**src/rtl/lcd_pkg.sv**
```systemverilog
// Shared definitions for the LCD bus controller and its command sequencer:
// FSM state encoding, default strobe timing and HD44780 command bytes.
package lcd_pkg;

    typedef enum logic [2:0] {
        IDLE   = 3'd0,
        SETUP  = 3'd1,
        ENABLE = 3'd2,
        HOLD   = 3'd3,
        DONE   = 3'd4
    } lcd_state_e;

    // Defaults sized for a 50 MHz clock: 16 cycles of EN = 320 ns (>= 230 ns).
    localparam int DEF_T_SETUP = 2;
    localparam int DEF_T_EN    = 16;
    localparam int DEF_T_HOLD  = 2;
    localparam int CNT_W       = 8;
    localparam int CNT_MAX     = (1 << CNT_W) - 1;

    // HD44780 command bytes used by the sequencer.
    localparam logic [7:0] FUNC_SET_8BIT_2LINE = 8'h38;
    localparam logic [7:0] DISP_ON             = 8'h0C;
    localparam logic [7:0] CLEAR               = 8'h01;
    localparam logic [7:0] ENTRY_INC           = 8'h06;
    localparam logic [7:0] DDRAM_LINE1         = 8'h80;
    localparam logic [7:0] DDRAM_LINE2         = 8'hC0;

    // Terminal count for a phase of n cycles; the counter starts at 0 on entry.
    function automatic logic [CNT_W-1:0] last_count(input int n);
        return (n > 0) ? CNT_W'(n - 1) : '0;
    endfunction

endpackage

```
**src/rtl/lcd_bus_controller_if.sv**
```systemverilog
// Start/done handshake between the LCD sequencer (master) and the bus
// controller (slave).
//
// Handshake: the master presents iDATA/iRS and raises iStart, holding it high
// until it has seen oDone, plus one further cycle. The slave accepts only on a
// rising edge of iStart while idle, samples iDATA/iRS on that edge, and pulses
// oDone for exactly one cycle when the LCD write, including hold time, is
// complete. iStart must go low for at least one cycle before the next request.
interface lcd_bus_controller_if;
    import lcd_pkg::*;

    logic [7:0] iDATA;
    logic       iRS;
    logic       iStart;
    logic       oDone;

    modport master (output iDATA, output iRS, output iStart, input oDone);
    modport slave  (input iDATA, input iRS, input iStart, output oDone);

endinterface

```
**src/rtl/lcd_bus_controller.sv**
```systemverilog
// Write-only HD44780 bus driver: latches one RS+byte per start request and
// produces a registered LCD_EN strobe with setup and hold time around it.
module lcd_bus_controller
    import lcd_pkg::*;
#(
    parameter int T_SETUP = DEF_T_SETUP,
    parameter int T_EN    = DEF_T_EN,
    parameter int T_HOLD  = DEF_T_HOLD
) (
    input  logic                 iCLK,
    input  logic                 iRST_N,
    lcd_bus_controller_if.slave  bus,
    output logic [7:0]           LCD_DATA,
    output logic                 LCD_RS,
    output logic                 LCD_RW,
    output logic                 LCD_EN,
    output lcd_state_e           state_o
);

    // Timing parameters must fit the single 8-bit phase counter.
    if (T_SETUP < 0 || T_SETUP > CNT_MAX) begin : g_bad_setup
        $error("lcd_bus_controller: T_SETUP must be in 0..255");
    end
    if (T_EN < 1 || T_EN > CNT_MAX) begin : g_bad_en
        $error("lcd_bus_controller: T_EN must be in 1..255");
    end
    if (T_HOLD < 0 || T_HOLD > CNT_MAX) begin : g_bad_hold
        $error("lcd_bus_controller: T_HOLD must be in 0..255");
    end

    localparam logic [CNT_W-1:0] SETUP_LAST = last_count(T_SETUP);
    localparam logic [CNT_W-1:0] EN_LAST    = last_count(T_EN);
    localparam logic [CNT_W-1:0] HOLD_LAST  = last_count(T_HOLD);

    // State entered after the EN phase and after an accept, skipping empty phases.
    localparam lcd_state_e AFTER_ACCEPT = (T_SETUP == 0) ? ENABLE : SETUP;
    localparam lcd_state_e AFTER_EN     = (T_HOLD == 0)  ? DONE   : HOLD;

    lcd_state_e       state_q, state_d;
    logic [CNT_W-1:0] cnt_q, cnt_d;
    logic             start_q;
    logic             en_q, en_d;
    logic             done_q, done_d;
    logic [7:0]       data_q;
    logic             rs_q;
    logic             accept;

    // Only a fresh rising edge of iStart seen while idle starts a transfer.
    assign accept = bus.iStart && !start_q && (state_q == IDLE);

    // State, counter, edge detector and registered strobes.
    always_ff @(posedge iCLK or negedge iRST_N) begin
        if (!iRST_N) begin
            state_q <= IDLE;
            cnt_q   <= '0;
            start_q <= 1'b0;
            en_q    <= 1'b0;
            done_q  <= 1'b0;
        end else begin
            state_q <= state_d;
            cnt_q   <= cnt_d;
            start_q <= bus.iStart;
            en_q    <= en_d;
            done_q  <= done_d;
        end
    end

    // Byte and RS are captured once per accept and held through the whole write.
    always_ff @(posedge iCLK or negedge iRST_N) begin
        if (!iRST_N) begin
            data_q <= '0;
            rs_q   <= 1'b0;
        end else if (accept) begin
            data_q <= bus.iDATA;
            rs_q   <= bus.iRS;
        end
    end

    // Next-state logic; the counter restarts from 0 on every state entry.
    always_comb begin
        state_d = state_q;
        cnt_d   = cnt_q + 1'b1;
        unique case (state_q)
            IDLE: begin
                cnt_d = '0;
                if (accept) begin
                    state_d = AFTER_ACCEPT;
                end
            end
            SETUP: begin
                if (cnt_q == SETUP_LAST) begin
                    state_d = ENABLE;
                    cnt_d   = '0;
                end
            end
            ENABLE: begin
                if (cnt_q == EN_LAST) begin
                    state_d = AFTER_EN;
                    cnt_d   = '0;
                end
            end
            HOLD: begin
                if (cnt_q == HOLD_LAST) begin
                    state_d = DONE;
                    cnt_d   = '0;
                end
            end
            DONE: begin
                state_d = IDLE;
                cnt_d   = '0;
            end
            default: begin
                state_d = IDLE;
                cnt_d   = '0;
            end
        endcase
        // Strobes are decoded from the next state so they register glitch-free
        // and line up exactly with the ENABLE and DONE states.
        en_d   = (state_d == ENABLE);
        done_d = (state_d == DONE);
    end

    assign LCD_DATA  = data_q;
    assign LCD_RS    = rs_q;
    assign LCD_RW    = 1'b0;
    assign LCD_EN    = en_q;
    assign bus.oDone = done_q;
    assign state_o   = state_q;

endmodule

```
**src/flat_wrapper.sv**
```systemverilog
// flat-port wrapper written by rule: the top's interface ports become plain ports
module lcd_bus_controller_flat import lcd_pkg::*;
#(
    parameter int T_SETUP = DEF_T_SETUP,
    parameter int T_EN    = DEF_T_EN,
    parameter int T_HOLD  = DEF_T_HOLD
)
  (iCLK, iRST_N, LCD_DATA, LCD_RS, LCD_RW, LCD_EN, state_o, bus_iDATA, bus_iRS, bus_iStart, bus_oDone);
  lcd_bus_controller_if bus_i ();
  input  logic iCLK;
  input  logic iRST_N;
  output logic [7:0] LCD_DATA;
  output logic LCD_RS;
  output logic LCD_RW;
  output logic LCD_EN;
  output lcd_state_e state_o;
  input wire logic [$bits(bus_i.iDATA)-1:0] bus_iDATA;
  input wire logic [$bits(bus_i.iRS)-1:0] bus_iRS;
  input wire logic [$bits(bus_i.iStart)-1:0] bus_iStart;
  output wire logic [$bits(bus_i.oDone)-1:0] bus_oDone;
  assign bus_i.iDATA = bus_iDATA;
  assign bus_i.iRS = bus_iRS;
  assign bus_i.iStart = bus_iStart;
  assign bus_oDone = bus_i.oDone;
  lcd_bus_controller #(.T_SETUP(T_SETUP), .T_EN(T_EN), .T_HOLD(T_HOLD)) u_core (.iCLK(iCLK), .iRST_N(iRST_N), .bus(bus_i), .LCD_DATA(LCD_DATA), .LCD_RS(LCD_RS), .LCD_RW(LCD_RW), .LCD_EN(LCD_EN), .state_o(state_o));
endmodule
```
**config.mk**
```make
export PLATFORM = ihp-sg13g2
export DESIGN_NAME = lcd_bus_controller_flat
export DESIGN_NICKNAME = d
export VERILOG_FILES = /design/src/rtl/lcd_pkg.sv /design/src/rtl/lcd_bus_controller_if.sv /design/src/rtl/lcd_bus_controller.sv /design/src/flat_wrapper.sv
export SDC_FILE = /design/constraint.sdc
export NUM_CORES = 1
export LEC_CHECK = 0
export ABC_AREA = 1
export BUFFER_PORTS_ARGS = -buffer_cell sg13g2_buf_2
export CAP_MARGIN = 15
export CORE_ASPECT_RATIO = 0.9
export CORE_UTILIZATION = 40
export DETAILED_ROUTE_END_ITERATION = 16
export PLACE_DENSITY = 0.69
export SLEW_MARGIN = 40
export SYNTH_ARGS = -nofsm -noshare
export SYNTH_HDL_FRONTEND = slang
export SYNTH_SLANG_ARGS = --single-unit
export TNS_END_PERCENT = 5
```
**constraint.sdc**
```tcl
create_clock -name iCLK -period 1.46 [get_ports iCLK]
set_clock_uncertainty 0.2 [all_clocks]
set_input_delay 0.146 -clock iCLK [delete_from_list [all_inputs] [get_ports iCLK]]
set_output_delay 0.146 -clock iCLK [all_outputs]
set_load 0.01 [all_outputs]
```
==> impl_metrics.tcl, run 1 <==
set metrics [dict create \
    rr_worst_depth 6 \
    synth.avg_cell_area_um2 19.0 \
    grt_pass1_wl_um 4590 \
    coreArea_mm2 0.00415 \
    fin_tns_setup_ps 0 \
    die_area_mm2 0.0102 \
    fillers 225 \
    synthFlopType "dfrbpq_1" \
    syn-cell-area_mm2 0.00173 \
    hold_violations 0 \
    relSlewSlack_pct 91.1 \
    fin_crit_sh_pct 87.5 \
    cts_tree "built" \
    critPathRequiredTime_ps 1300 \
    synth_cell_type_count 22 \
    metal3RoutedLength_um 1140 \
    metal2_length_um 1690 \
    drv_fanout 0 \
    grt_pass1_vias 756 \
    detail-route-antenna-nets 0 \
    layout_common_cells "30 x buf_2, 22 x dfrbpq_1, 13 x nor2_1, 12 x inv_1, 11 x dlygate4sd3_1" \
    multiInputGateArea_um2 570 \
    portBuffers 25 \
    path_class "reg2reg" \
    seq_area_mm2 0.00108 \
    synth_warnings 1 \
    crit_family "simple AND/OR/NAND/NOR gates" \
    wirelength_um 2910 \
    p_leak_nw 138 \
    clk_pin_slew_ps 60 \
    antenna_found_initial 0 \
    cts_buffers 5 \
    start_util_pct 41.7 \
    period_needed_ps 1280 \
    vias 718 \
    path_cells "inv_1 > nor3_1 > inv_1 > nand2_1 > inv_1 > nor4_1" \
    critPathCaptureType "flop" \
    rows 16 \
    insertion_delay_ps 190 \
    metal4_length_um 78 \
    setup_viol 0 \
    syn-num-nets 103 \
    post-place-ws_ps 253 \
    cp-start-kind "flop" \
    hp-class "reg2reg" \
    slew_violations 0 \
    placedCellCount 116 \
    layout_commonest_cell "buf_2" \
    dp_hpwl_um 2210 \
    grt_max_degree 9 \
    cpMostUsedCell "inv_1" \
    setup_slack_ps 182 \
    layout.nets 146 \
    htree_levels 2 \
    syn_to_final_growth_pct 26.6 \
    cts_resized 0 \
    gp_congestion 0.500 \
    die_height_um 97.4 \
    grt_use_total_pct 4.29 \
    rsz0062_at_grt "false" \
    layout-drive-gt1-share_pct 24.6 \
    drc 0 \
    wl_per_cell_um 21.7 \
    slowest_stage "dfrbpq_1" \
    viasPerCell 5.36 \
    clockBufferDepth 2 \
    max_freq_ghz 0.782 \
    cp.depth 6 \
    totalPowerFinal_mw 1.80 \
    cp_max_fo 4 \
    ir_drop_mv 2.73 \
    stdcell_count 134 \
    die_w_um 104 \
    grt-ovfl-total 0 \
    dr.pass1.iters 4 \
    regToRegSetupSlack_ps 180 \
    ys_seq_area_share_pct 62.2 \
    cp_num_buf_inv 3 \
    status "finished, final reports clean" \
    n_antenna_cell 0 \
    min_path_cells 1 \
    max_stage_delay_ps 220 \
    ys_seq_elements 22 \
    nWellTaps 0 \
    io-pin-count 27 \
    p_per_area_mw_per_mm2 821 \
    clkSinkCount 22 \
    drv_cap 0 \
    tightest_slew_ps 222 \
    arrival_ps 1120 \
    first_iter_violations 39 \
    synth_cells 91 \
    clk_root_buffer_cell "buf_2" \
]
==> state kept, by name (all words and copies together) (netlist names) <==
signal	count
u_core.bus.oDone	1
u_core.cnt_q	8
u_core.LCD_RS	1
u_core.start_q	1
u_core.LCD_EN	1
u_core.LCD_DATA	8
u_core.state_o	2
==> path summary, 6_finish.rpt <==
kind	startpoint	to
max in group asynchronous	iRST_N	u_core.state_o[0]
worst max-delay path	u_core.state_o[1]	u_core.cnt_q[4]
worst max register to register	u_core.state_o[1]	u_core.cnt_q[4]
min in group asynchronous	iRST_N	u_core.bus.oDone
worst min-delay path	u_core.cnt_q[0]	u_core.cnt_q[0]
worst min register to register	u_core.cnt_q[0]	u_core.cnt_q[0]
==> synthesized netlist by cell type (2+ instances only) <==
master / instances / share of area, %
buf_1: 2 / 0.84
dfrbpq_1: 22 / 62
inv_1: 10 / 3.1
mux2_1: 9 / 9.4
nand2_1: 8 / 3.4
nand2b_1: 2 / 1.0
nand3_1: 5 / 2.6
nor2_1: 13 / 5.4
nor2b_1: 2 / 1.0
nor3_1: 5 / 2.6
nor4_1: 2 / 1.3
==> through the flow <==
stage / cell area [µm²] / hold WS [ps] / util (%)
finish: 2190 / 111 / 52.8
global route: 2190 / 129 / 52.8
CTS: 2190 / 108 / 52.8
detailed placement: 1960 / 49.0 / 47.2
global placement: 1960 / 46.9 / 47.2
floorplan: 1730 / -21.8 / -
==> cell families (layout without fill, tap and decap cells) <==
| kind of cell | count (synthesis) | count (layout) | share of synthesized area (%) |
|---|---|---|---|
| AND/OR/NAND/NOR | 43 | 43 | 21.8 |
| flip-flops | 22 | 22 | 62.2 |
| buffers and inverters | 13 | 56 | 4.50 |
| multiplexers | 9 | 9 | 9.42 |
| AO/OA/AOI/OAI | 3 | 3 | 1.67 |
| other | 1 | 1 | 0.419 |
==> layer usage <==
| layer | track usage, % | up-vias | part of all wire [%] |
|---|---|---|---|
| Metal1 | - | 395 | - |
| Metal2 | 11.8 | 310 | 58 |
| Metal3 | 6.05 | 13 | 39 |
| Metal4 | 0.0976 | 0 | 2.7 |
| Metal5 | 0 | - | 0 |
==> what timing repair did <==
| item | CTS | global route |
|---|---|---|
| hold buffers | 11 | 0 |
| setup buffers | 0 | 0 |
| hold endpoints to repair | 15 | 0 |
==> power breakdown <==
part	internal, mW	switching (mW)	total [mW]
Clock	0.0725	0.120	0.192
Combinational	0.238	0.220	0.458
Sequential	1.07	0.0759	1.15
==> area by class of cell <==
class	count	share of cell area, %
Clock buffer	5	2.07
Clock inverter	2	0.496
Inverter	10	2.48
Multi-Input combinational cell	55	26.0
Sequential cell	22	49.1
Tie cell	1	0.331
Timing Repair Buffer	39	19.5
==> worst reg2reg max path: stages, from the launching register on <==
cell and delay, ps:
dfrbpq_1 220, inv_1 70, nor3_1 160, inv_1 110
nand2_1 100, inv_1 90, nor4_1 180
Note: power is estimated with default switching activity, not from simulation.
==> run 2: changes to the inputs <==
clock period = 1.2 ns   (was 1.46 ns; I/O delays follow)
==> impl_metrics.tcl, run 2 (synthesis gave the netlist of run 1 again) <==
set metrics [dict create \
    io-pin-count 27 \
    hold_start "u_core.cnt_q[0]" \
    metal3RoutedLength_um 1170 \
    cp_max_fo 5 \
    layout_common_cells "31 x buf_2, 19 x dfrbpq_1, 12 x inv_1, 11 x nor2_1, 11 x dlygate4sd3_1" \
    metal4_length_um 25 \
    slew_violations 0 \
    min_path_cells 1 \
    antenna_found_initial 0 \
    layout-drive-gt1-share_pct 29.7 \
    grt_pass1_vias 771 \
    dr.pass1.iters 4 \
    metal2_length_um 1850 \
    cts_buffers 5 \
    multiInputGateArea_um2 584 \
    timing.rr.end "u_core.cnt_q[7]" \
    start_util_pct 41.7 \
    p_per_area_mw_per_mm2 998 \
    grt_use_total_pct 4.59 \
    grt_pass1_wl_um 4900 \
    cp_num_buf_inv 0 \
    grt_max_degree 9 \
    rows 16 \
    hold_ws_ps 89.0 \
    viasPerCell 5.37 \
    hp-class "reg2reg" \
    drc 0 \
    portBuffers 25 \
    fillers 225 \
    nWellTaps 0 \
    htree_levels 2 \
    first_iter_violations 33 \
    rsz0062_at_grt "true" \
    fin_crit_sh_pct 98.7 \
    layout_commonest_cell "buf_2" \
    clockBufferDepth 2 \
    tightest_slew_ps 221 \
    detail-route-antenna-nets 0 \
    crit_family "simple AND/OR/NAND/NOR gates" \
    seq_area_mm2 0.00108 \
    die_height_um 97.4 \
    final_core_util_pct 54.2 \
    max_freq_ghz 0.844 \
    critPathCaptureType "flop" \
    n_antenna_cell 0 \
    cp-start-kind "flop" \
    status "finished, final reports clean" \
    totalPowerFinal_mw 2.25 \
    dp_hpwl_um 2190 \
    path_cells "nand3_1 > nor3_2 > nand3_1 > nand2b_2 > nor2b_2" \
    critPathRequiredTime_ps 1090 \
    dpl_cell_area_mm2 0.00198 \
    syn_to_final_growth_pct 29.9 \
    period_needed_ps 1180 \
    max_stage_delay_ps 210 \
    drv_cap 0 \
    setup_viol 0 \
    clkSinkCount 22 \
    r2r_start "u_core.cnt_q[1]" \
    wl_per_cell_um 22.1 \
    hold_violations 0 \
    wirelength_um 3050 \
    rr_worst_depth 5 \
    path_class "reg2reg" \
    insertion_delay_ps 200 \
    die_w_um 104 \
    grt-ovfl-total 0 \
    fin_tns_setup_ps 0 \
    clk_pin_slew_ps 70 \
    die_area_mm2 0.0102 \
    ir_drop_mv 3.00 \
    slowest_stage "dfrbpq_2" \
    regToRegSetupSlack_ps 20 \
    whs_endpoint "u_core.cnt_q[0]" \
    relSlewSlack_pct 91.2 \
    cpMostUsedCell "nand3_1" \
    arrival_ps 1070 \
    fin_area_mm2 0.00225 \
    drv_fanout 0 \
    clk_root_buffer_cell "buf_2" \
    vias 741 \
    gp_congestion 0.497 \
    layout.nets 150 \
    p_leak_nw 133 \
    cts_tree "built" \
    coreArea_mm2 0.00415 \
]
## run 2: report_power, final
part | switching (mW) | total, mW | internal (mW)
registers | 0.0888 | 1.40 | 1.31
clock network | 0.158 | 0.246 | 0.0884
logic | 0.284 | 0.599 | 0.315
## run 2: cell type report
| class | count | share of cell area, % |
|---|---|---|
| clock inverter | 2 | 0.483 |
| tie | 1 | 0.322 |
| clock buffer | 5 | 2.01 |
| multi-input combinational | 55 | 25.9 |
| inverter | 10 | 2.42 |
| sequential | 22 | 48.1 |
| timing repair buffer | 43 | 20.7 |
## run 2: what timing repair did
action | CTS | global route
resized for setup | 0 | 7
hold buffers | 11 | 0
endpoints found under the hold margin | 17 | 0
setup buffers | 0 | 1
endpoints found under the setup margin | 0 | 16
## run 2: metal layers
layer	GRT usage, %	vias to the layer above	share of wire, %
Metal3	6.34	5	38
Metal4	0.195	0	0.82
Metal2	12.7	330	61
Metal1	-	406	-
Metal5	0	-	0
## run 2: worst register-to-register path: stages, from the launching register on
cell and delay [ps]:
dfrbpq_2 210, nand3_1 160, nor3_2 190, nand3_1 160, nand2b_2 50, nor2b_2 90
## run 2: metrics by stage
stage	worst slack (ps)	std cells
floorplan	135	91
global placement	44.6	119
detailed placement	28.3	119
CTS	10.1	137
global route	-62.6	138
finish	15.7	138
## run 2: how the worst max path moves through the flow
stage,cells after the start,startpoint,to,slack (ps)
2_1_floorplan,5,u_core.cnt_q[0],u_core.cnt_q[7],140
3_3_place_gp,4,u_core.bus.oDone,u_core.LCD_DATA[2],40
3_5_place_dp,5,u_core.cnt_q[0],u_core.cnt_q[7],30
4_1_cts,5,u_core.cnt_q[0],u_core.cnt_q[7],10
5_1_grt,5,u_core.cnt_q[0],u_core.cnt_q[7],-60
6_report,5,u_core.cnt_q[1],u_core.cnt_q[7],20
==> run 3: changes to the inputs <==
CORE_ASPECT_RATIO = not set   (was 0.9)
==> impl_metrics.tcl, run 3 (synthesis gave the netlist of run 1 again) <==
set metrics [dict create \
    start_util_pct 41.3 \
    critPathRequiredTime_ps 1080 \
    hold_violations 0 \
    hp-class "reg2reg" \
    vias 753 \
    cp_max_fo 4 \
    hold_ws_ps 84.6 \
    cp_num_buf_inv 0 \
    path_cells "nand2b_1 > nor3_1 > nand2_2 > nand2_1 > nand3_1 > nor2_1" \
    gp_congestion 0.505 \
    coreArea_mm2 0.00419 \
    dp_hpwl_um 2220 \
    setup_viol 0 \
    io-pin-count 27 \
    cp.depth 6 \
    ir_drop_mv 6.46 \
    portBuffers 25 \
    wl_per_cell_um 21.9 \
    rows 17 \
    cp-start-kind "flop" \
    nWellTaps 0 \
    slew_violations 0 \
    first_iter_violations 48 \
    arrival_ps 1040 \
    wirelength_um 3110 \
    antenna_found_initial 0 \
    min_path_cells 1 \
    crit_family "simple AND/OR/NAND/NOR gates" \
    layout_commonest_cell "buf_2" \
    net-switching-power_mw 0.539 \
    clockBufferDepth 2 \
    layout_common_cells "31 x buf_2, 18 x dfrbpq_1, 13 x nor2_1, 12 x inv_1, 11 x dlygate4sd3_1" \
    viasPerCell 5.30 \
    critPathCaptureType "flop" \
    dr.pass1.iters 4 \
    fin_crit_sh_pct 96.4 \
    rr_worst_depth 6 \
    grt_use_total_pct 4.43 \
    layout-drive-gt1-share_pct 28.2 \
    grt_pass1_wl_um 4850 \
    syn_to_final_growth_pct 31.1 \
    period_needed_ps 1160 \
    drv_fanout 0 \
    die_w_um 101 \
    tightest_slew_ps 226 \
    max_freq_ghz 0.865 \
    slowest_stage "dfrbpq_2" \
    final_core_util_pct 54.2 \
    setup_slack_ps 43.6 \
    switching_share_pct 23.9 \
    post-place-ws_ps 37.1 \
    rsz0062_at_grt "true" \
    totalPowerFinal_mw 2.26 \
    detail-route-antenna-nets 0 \
    grt_max_degree 9 \
    clkSinkCount 22 \
    clk_pin_slew_ps 70 \
    clk_root_buffer_cell "buf_2" \
    clkPwrFrac_pct 10.9 \
    die_area_mm2 0.0102 \
    layout.nets 154 \
    grt_pass1_vias 769 \
    grt-ovfl-total 0 \
    cts_buffers 5 \
    p_per_area_mw_per_mm2 993 \
    combPwrFrac_pct 26.7 \
    drc 0 \
    drv_cap 0 \
    p_seq_share_pct 62.3 \
    max_stage_delay_ps 210 \
    path_class "reg2reg" \
    insertion_delay_ps 200 \
    die_height_um 101 \
    n_antenna_cell 0 \
    htree_levels 2 \
    internal_power_mw 1.72 \
    status "finished, final reports clean" \
    p_leak_nw 136 \
    fin_area_mm2 0.00227 \
    cts_tree "built" \
    dpl_cell_area_mm2 0.00199 \
    relSlewSlack_pct 91.0 \
]
-- run 3: cell count changes in the layout (fill, tap and decap cells not counted) --
cell / before / now
buf_4: 1 / 0
dfrbpq_1: 19 / 18
buf_1: 5 / 10
nor2_1: 11 / 13
dfrbpq_2: 3 / 4
nand2_1: 8 / 7
nor2_2: 2 / 0
nand2_2: 0 / 1
-- run 3: final timing paths --
path | slack, ps | end | start
max reg2reg | 40 | u_core.LCD_EN | u_core.cnt_q[1]
max | 40 | u_core.LCD_EN | u_core.cnt_q[1]
min in group asynchronous | 300 | u_core.state_o[1] | iRST_N
max in group asynchronous | 190 | u_core.LCD_DATA[6] | iRST_N
min reg2reg | 80 | u_core.cnt_q[0] | u_core.cnt_q[0]
min | 80 | u_core.cnt_q[0] | u_core.cnt_q[0]
-- run 3: worst register-to-register path, stage delays in order (launching register included) --
cell and delay [ps]:
dfrbpq_2 210, nand2b_1 100, nor3_1 170, nand2_2 110
nand2_1 70, nand3_1 90, nor2_1 90
-- run 3: layout make-up --
type	count	area, µm²
Fill cell	226	1920
Sequential cell	22	1090
Multi-Input combinational cell	55	581
Timing Repair Buffer	47	488
Inverter	10	54.4
Clock buffer	5	45.4
Clock inverter	2	10.9
Tie cell	1	7.26
-- run 3: power by group through the flow --
stage          logic, mW  registers, mW  clock network (mW)
5_1_grt            0.666           1.42               0.290
3_5_place_dp       0.564           1.41                   0
2_1_floorplan      0.282           1.44                   0
3_3_place_gp       0.565           1.40                   0
6_report           0.603           1.41               0.247
4_1_cts            0.596           1.40               0.247
-- run 3: stage by stage --
stage | TNS, ps | std cells
2_1_floorplan | 0 | 91
3_3_place_gp | 0 | 120
3_5_place_dp | 0 | 120
4_1_cts | 0 | 138
5_1_grt | -137 | 142
6_report | 0 | 142
-- run 3: what timing repair did --
action	in CTS	in global routing
setup endpoints to repair	0	16
hold endpoints to repair	14	0
setup buffers	0	4
hold buffers	11	0
gates resized for setup	0	6
-- run 3: per-layer routing --
layer,wire length [µm],vias up,track usage (%)
Metal1,-,416,-
Metal2,1710,331,11.4
Metal3,1380,6,6.91
Metal4,29,0,0
Metal5,0,-,0
